[src/rtl/systolic_seq_ctrl_pkg.sv]
// Shared types and sizing helpers for the systolic matrix-multiply sequencer.
package systolic_pkg;

  typedef enum logic [2:0] {
    IDLE  = 3'd0,
    CLEAR = 3'd1,
    FEED  = 3'd2,
    DRAIN = 3'd3,
    DONE  = 3'd4
  } seq_state_t;

  function automatic int feed_len(input int size);
    return 2 * size - 1;
  endfunction

  function automatic int drain_len(input int size);
    return size - 1;
  endfunction

  function automatic int idx_w(input int size);
    return $clog2(2 * size - 1);
  endfunction

endpackage

[src/rtl/systolic_seq_ctrl_counter.sv]
// Phase counter with synchronous clear; tc flags the last count of an enabled phase.
module tc_counter #(
  parameter int W = 3
) (
  input  logic         clock,
  input  logic         nreset,
  input  logic         clr,
  input  logic         en,
  input  logic [W-1:0] tc_val,
  output logic [W-1:0] cnt,
  output logic         tc
);

  logic [W-1:0] cnt_q, cnt_d;

  // Next count: clear has priority over increment.
  always_comb begin
    cnt_d = cnt_q;
    if (clr) begin
      cnt_d = '0;
    end else if (en) begin
      cnt_d = cnt_q + {{(W-1){1'b0}}, 1'b1};
    end else begin
      cnt_d = cnt_q;
    end
  end

  // Count register.
  always_ff @(posedge clock) begin
    if (!nreset) begin
      cnt_q <= '0;
    end else begin
      cnt_q <= cnt_d;
    end
  end

  assign cnt = cnt_q;
  assign tc  = en && (cnt_q == tc_val);

endmodule

[src/rtl/systolic_seq_ctrl.sv]
// Start/done handshaked sequencer for one SIZExSIZE systolic matrix multiply:
// load, clear accumulators, feed 2*SIZE-1 skewed wavefronts, drain SIZE-1 cycles.
module systolic_seq_ctrl
  import systolic_pkg::*;
#(
  parameter int SIZE  = 3,
  parameter int WIDTH = 4
) (
  input  logic                         clock,
  input  logic                         nreset,
  input  logic                         start,
  output logic                         start_ready,
  input  logic                         abort,
  output logic                         load_en,
  output logic                         pe_clear,
  output logic                         pe_en,
  output logic                         feed_valid,
  output logic [$clog2(2*SIZE-1)-1:0]  feed_idx,
  output logic                         done,
  input  logic                         done_ack,
  output logic                         busy
);

  localparam int            IW         = idx_w(SIZE);
  localparam logic [IW-1:0] FEED_LAST  = IW'(feed_len(SIZE) - 1);
  localparam logic [IW-1:0] DRAIN_LAST = IW'(drain_len(SIZE) - 1);
  // A degenerate configuration never accepts a job.
  localparam logic          CFG_OK     = (SIZE >= 2) && (WIDTH >= 1);

  seq_state_t    state_q, state_d;
  logic          start_ready_q, pe_clear_q, pe_en_q, feed_valid_q, done_q, busy_q;
  logic          cnt_clr_s, cnt_en_s, cnt_tc_s;
  logic [IW-1:0] tc_val_s;

  // Counter runs only in FEED/DRAIN and restarts at every phase boundary or abort.
  always_comb begin
    cnt_en_s  = (state_q == FEED) || (state_q == DRAIN);
    tc_val_s  = (state_q == FEED) ? FEED_LAST : DRAIN_LAST;
    cnt_clr_s = !cnt_en_s || cnt_tc_s || abort;
  end

  tc_counter #(.W(IW)) u_phase_cnt (
    .clock  (clock),
    .nreset (nreset),
    .clr    (cnt_clr_s),
    .en     (cnt_en_s),
    .tc_val (tc_val_s),
    .cnt    (feed_idx),
    .tc     (cnt_tc_s)
  );

  // Next-state decode; unknown encodings fall back to IDLE.
  always_comb begin
    state_d = state_q;
    case (state_q)
      IDLE:    if (start && CFG_OK) state_d = CLEAR; else state_d = IDLE;
      CLEAR:   if (abort) state_d = IDLE; else state_d = FEED;
      FEED:    if (abort) state_d = IDLE; else if (cnt_tc_s) state_d = DRAIN; else state_d = FEED;
      DRAIN:   if (abort) state_d = IDLE; else if (cnt_tc_s) state_d = DONE; else state_d = DRAIN;
      DONE:    if (done_ack) state_d = IDLE; else state_d = DONE;
      default: state_d = IDLE;
    endcase
  end

  // State register with outputs decoded from the next state so they come from flops.
  always_ff @(posedge clock) begin
    if (!nreset) begin
      state_q       <= IDLE;
      start_ready_q <= 1'b1;
      pe_clear_q    <= 1'b0;
      pe_en_q       <= 1'b0;
      feed_valid_q  <= 1'b0;
      done_q        <= 1'b0;
      busy_q        <= 1'b0;
    end else begin
      state_q       <= state_d;
      start_ready_q <= (state_d == IDLE);
      pe_clear_q    <= (state_d == CLEAR);
      pe_en_q       <= (state_d == FEED) || (state_d == DRAIN);
      feed_valid_q  <= (state_d == FEED);
      done_q        <= (state_d == DONE);
      busy_q        <= (state_d != IDLE);
    end
  end

  assign load_en     = start && nreset && (state_q == IDLE) && CFG_OK;
  assign start_ready = start_ready_q;
  assign pe_clear    = pe_clear_q;
  assign pe_en       = pe_en_q;
  assign feed_valid  = feed_valid_q;
  assign done        = done_q;
  assign busy        = busy_q;

endmodule
[config.mk]
export PLATFORM = ihp-sg13g2
export DESIGN_NAME = systolic_seq_ctrl
export DESIGN_NICKNAME = d
export VERILOG_FILES = /design/src/rtl/systolic_seq_ctrl_pkg.sv /design/src/rtl/systolic_seq_ctrl_counter.sv /design/src/rtl/systolic_seq_ctrl.sv
export SDC_FILE = /design/constraint.sdc
export NUM_CORES = 1
export LEC_CHECK = 0
export ABC_AREA = 1
export BUFFER_PORTS_ARGS = -buffer_cell sg13g2_buf_1
export CAP_MARGIN = 10
export CORE_AREA = 20 20 83 86
export CTS_CLUSTER_DIAMETER = 50
export DETAILED_ROUTE_END_ITERATION = 8
export DIE_AREA = 0 0 103 106
export PLACE_DENSITY = 0.49
export RECOVER_POWER = 50
export SYNTH_ARGS = -nofsm -noshare
export SYNTH_HDL_FRONTEND = slang
export SYNTH_SLANG_ARGS = --single-unit
[constraint.sdc]
create_clock -name clock -period 0.9 [get_ports clock]
set_input_delay 0.18 -clock clock [delete_from_list [all_inputs] [get_ports clock]]
set_output_delay 0.18 -clock clock [all_outputs]
set_load 0.02 [all_outputs]
### Yosys cells after proc, flatten, opt, wreduce, memory -nomap -nowiden

Cells that the tools add are included.
W data, S select, Z words.

| operators by class | value |
|---|---|
| add/sub/neg operators | 1 |
| equality and inequality tests | 9 |
| mux-type cells | 9 |
| bitwise gates (word level) | 1 |
| reduce and logical (&&, ||, !) cells | 12 |

Operators with widths:

| kind | count |
|---|---|
| $pmux W3 S5 | 1 |
| $eq A3 B2 Y1 const B | 4 |
| $mux W3 | 4 |
| $eq A3 B1 Y1 const B | 2 |
| $eq A3 B3 Y1 const B | 2 |
| $logic_not A3 Y1 | 2 |
| $logic_or A1 B1 Y1 | 4 |
| $mux W2 | 2 |
| $add A3 B1 Y3 const B | 1 |
| $eq A3 B3 Y1 | 1 |
| $logic_and A1 B1 Y1 | 3 |
| $reduce_bool A3 Y1 | 1 |
| $mux W1 | 2 |
| $reduce_or A2 Y1 | 1 |
| $logic_not A1 Y1 | 1 |
| $not A1 Y1 | 1 |

| word-level totals | value |
|---|---|
| bits in registers | 12 |
| input port bits | 5 |
| output and inout bits | 10 |
| word-level logic and storage cells | 40 |

### Longest topological paths before layout

| logic depth | value |
|---|---|
| word-level depth | 9 |
| mapped depth | 8 |
| gate-level depth less buffers | 8 |

### By module

From an unflattened synthesis, not the netlist that was laid out.

| unflattened totals | value |
|---|---|
| cells, all modules | 77 |
| area, all modules | 1028.8 µm² |

Modules (own cells, without submodules):

| module | times used | cells an instance | area each (µm²) | sequential area each (µm²) |
|---|---|---|---|---|
| systolic_seq_ctrl | 1 | 49 | 671.3 | 342.9 |
| tc_counter | 1 | 28 | 357.4 | 147.0 |

### Worst setup path before layout

OpenSTA, ideal clock, no wires.

| timing | value |
|---|---|
| path kind | flip-flop to flip-flop |
| from | register, netlist name pe_en |
| to | register start_ready_q (netlist: start_ready) |
| setup time | 0.119 ns |
| arrival | 0.782 ns |
| required time | 0.781 ns |
| slack | -0.001 ns |
| cell stages (with the launch flop) | 9 |
| buffers on the path | 0 |
| period minus slack after synthesis | 0.901 ns |
| cell sequence | dfrbpq_1 -> inv_2 -> nor3_2 -> nand2_2 -> nand2_2 -> nand3_1 -> nor2b_2 -> nand2_1 -> nand2_1 |

RTL lines:

| item | RTL line | source |
|---|---|---|
| end signal, assigned | systolic_seq_ctrl.sv:77 | `start_ready_q <= (state_d == IDLE);` |
| end, declared | systolic_seq_ctrl.sv:31 | `logic start_ready_q, pe_clear_q, pe_en_q, feed_valid_q, done_q, busy_q;` |

==> flow_summary.yaml <==
run_status:
  status: "finished with violations"
  failed_checks: "setup timing"
power_and_ir_drop:
  power.leakage_uw: 0.153
  power-per-cell-area_mw_per_mm2: 661
  ir_worst_vdd_mv: 3.49
detailed_routing:
  wl_um: 1900
  viasPerCell: 4.52
  vias: 488
  postRouteAntennaNets: 0
  drt_iter0_drc: 20
  drtPass1Iterations: 4
  drc_errors: 0
  wl_per_cell_um: 17.6
logic_synthesis:
  synth_top_area_share_pct: 52.2
  netlist_area_sq_um: 938
  synth_commonest_cells: "dfrbpq_1 (10), nor2_1 (10), inv_1 (7), nand2_1 (7), nand3_1 (6)"
  ys_types: 19
  synth_area_leader_cell: "dfrbpq_1"
  ys_ff_latch: 10
  synth-main-ff-cell: "dfrbpq_1"
  synthTopCellsByArea: "dfrbpq_1 (52%), nor2_1 (7.7%), nand3_1 (5.8%), nand2_1 (5.4%), inv_1 (4.1%)"
  yosysSeqAreaShare_pct: 52.2
  synth_warnings: 1
  syn_inst: 62
  syn_area_per_cell_sq_um: 15.1
layout:
  post-route-util_pct: 34.9
  nets: 114
  diodes: 0
  drive_gt1_share_pct: 22.2
  instances_no_fill: 108
  design_area_sq_mm: 0.00132
  fillerInstances: 278
  syn_to_final_growth_pct: 40.4
clock_network:
  cts_hold_buf: 0
  cts_buffer_depth: 2
  clock_latency_ps: 160
  cts_buffers: 3
  cts-root-buf: "buf_2"
  cts_tree: "done"
  cts.sinks: 10
  path_clk_slew_ps: 60
  htreeDepth: 1
critical_path:
  required_ps: 950
  critPathSlowestCell: "dfrbpq_2"
  path_max_fanout: 3
  crit_family: "buffers and inverters"
  cpPeakStageDelay_ps: 220
  crit_path_end: "start_ready$_SDFF_PN1_"
  timing.rr.end: "start_ready$_SDFF_PN1_"
  worstRegToRegCells: 10
  crit_chain: "inv_4 > buf_2 > nand3_1 > buf_1 > buf_1 > buf_1 > nand2_1 > nor2b_2 > nand2_1 > nand2_1"
  crit_path_end_kind: "register"
  worst-endpoint-arrival_ps: 1000
  worstSetupStartpointType: "register"
  critPathBufInv: 5
  r2r_slack_ps: -50
  cp_num_cells: 10
  startpoint: "done$_SDFF_PN0_"
  r2r-start: "done$_SDFF_PN0_"
  worstSetupPathType: "reg2reg"
grt:
  grt_max_degree: 7
  gr-total-overflow: 0
  antenna_found_initial: 0
  grt_first_pass_wirelength_um: 3180
  track_usage_pct: 2.76
  grt_pass1_vias: 509
sta:
  skew_ps: 2.60
  slew_viol_final: 0
  hold_viol: 0
  relSlewSlack_pct: 93.1
  rsz0062_at_grt: "yes"
  fanout_violations: 0
  tightestPinTransition_ps: 173
  finalSetupViolCount: 8
  fmax_ghz: 1.06
  hold_slack_ps: 185
  period_minus_slack_ps: 946
  min_period_over_period_pct: 105
  fin_ws_ps: -46.0
floorplan:
  ios: 15
  fp.dieH_um: 106
  fp.dieArea_sq_mm: 0.0109
  rows: 16
  fp.coreArea_sq_mm: 0.00377
  start_util_pct: 24.9
  die_x_um: 103
  tapCellCount: 0
placed_design:
  dp_cells: 98
  placed_area_sq_mm: 0.00120
  place_hpwl_um: 1580
  port_buffers: 14
  gp_congestion: 0.474
hold_path:
  min_path_type: "in2reg"
flow_run:
  max-cap-violations: 0
## per-layer routing
metal,global-route usage [%],up-vias,wire [um]
Metal5,0,-,0
Metal4,0,0,27
Metal3,4.08,6,833
Metal2,7.49,192,1040
Metal1,-,290,-
## worst min-delay path by stage
stage	from	endpoint	slack [ps]	cells after the start
after floorplan	nreset	start_ready$_SDFF_PN1_	250	1
after global placement	nreset	start_ready$_SDFF_PN1_	360	2
after detailed placement	nreset	start_ready$_SDFF_PN1_	360	2
after CTS	nreset	start_ready$_SDFF_PN1_	180	2
after global routing	nreset	start_ready$_SDFF_PN1_	170	2
final	nreset	start_ready$_SDFF_PN1_	180	2
## state kept, by name, indices dropped and copies added (netlist names)
| signal | flops |
|---|---|
| busy | 1 |
| done | 1 |
| feed_valid | 1 |
| pe_clear | 1 |
| pe_en | 1 |
| start_ready | 1 |
| state_q | 1 |
| u_phase_cnt.cnt | 3 |
## cell usage in the layout, fill, tap and decap left out, types with 2 or more instances in the layout
cell and n:
nand2_2 2, nand4_1 3, nor2_1 7, a21oi_2 3
inv_2 2, buf_2 6, inv_1 7, nor2_2 4
dfrbpq_1 7, buf_1 30, nor3_1 3, nand2_1 7
tiehi 10, dfrbpq_2 3, nand3_1 6
## logic make-up after synthesis
kind of cell | count (synthesis) | synth area share, %
AND/OR/NAND/NOR | 36 | 34.2
XOR/XNOR | 1 | 1.55
buffers and inverters | 10 | 6.77
flip-flops | 10 | 52.2
AO/OA/AOI/OAI | 4 | 4.45
other | 1 | 0.774
## through the flow
step / power (uW) / setup WS [ps] / setup TNS (ps)
4_1_cts: 876 / -70.0 / -185
3_3_place_gp: 697 / -30.2 / -38.1
5_1_grt: 900 / -130 / -952
3_5_place_dp: 698 / -60.9 / -129
2_1_floorplan: 671 / 9.69 / 0
6_report: 870 / -46.0 / -153
## power by group
part / switching, uW / internal (uW) / total (uW)
clock network: 96.3 / 78.8 / 175
logic: 47.6 / 28.8 / 76.4
registers: 5.49 / 613 / 619
## area by class of cell
| type | count | area [sq um] | area share, % |
|---|---|---|---|
| repair buffers | 33 | 252 | 19.1 |
| multi-input cells | 41 | 399 | 30.3 |
| inverters | 10 | 63.5 | 4.82 |
| clock buffers | 4 | 34.5 | 2.62 |
| tie cells | 10 | 72.6 | 5.51 |
| flip-flops and latches | 10 | 495 | 37.6 |
## timing repair
item | in CTS | in global routing
pin swaps | 6 | 5
setup buffers | 4 | 2
gates resized for setup | 8 | 1
setup endpoints to repair | 7 | 10
endpoints found under the hold margin | 0 | 0
(Power assumes the default switching activity.)
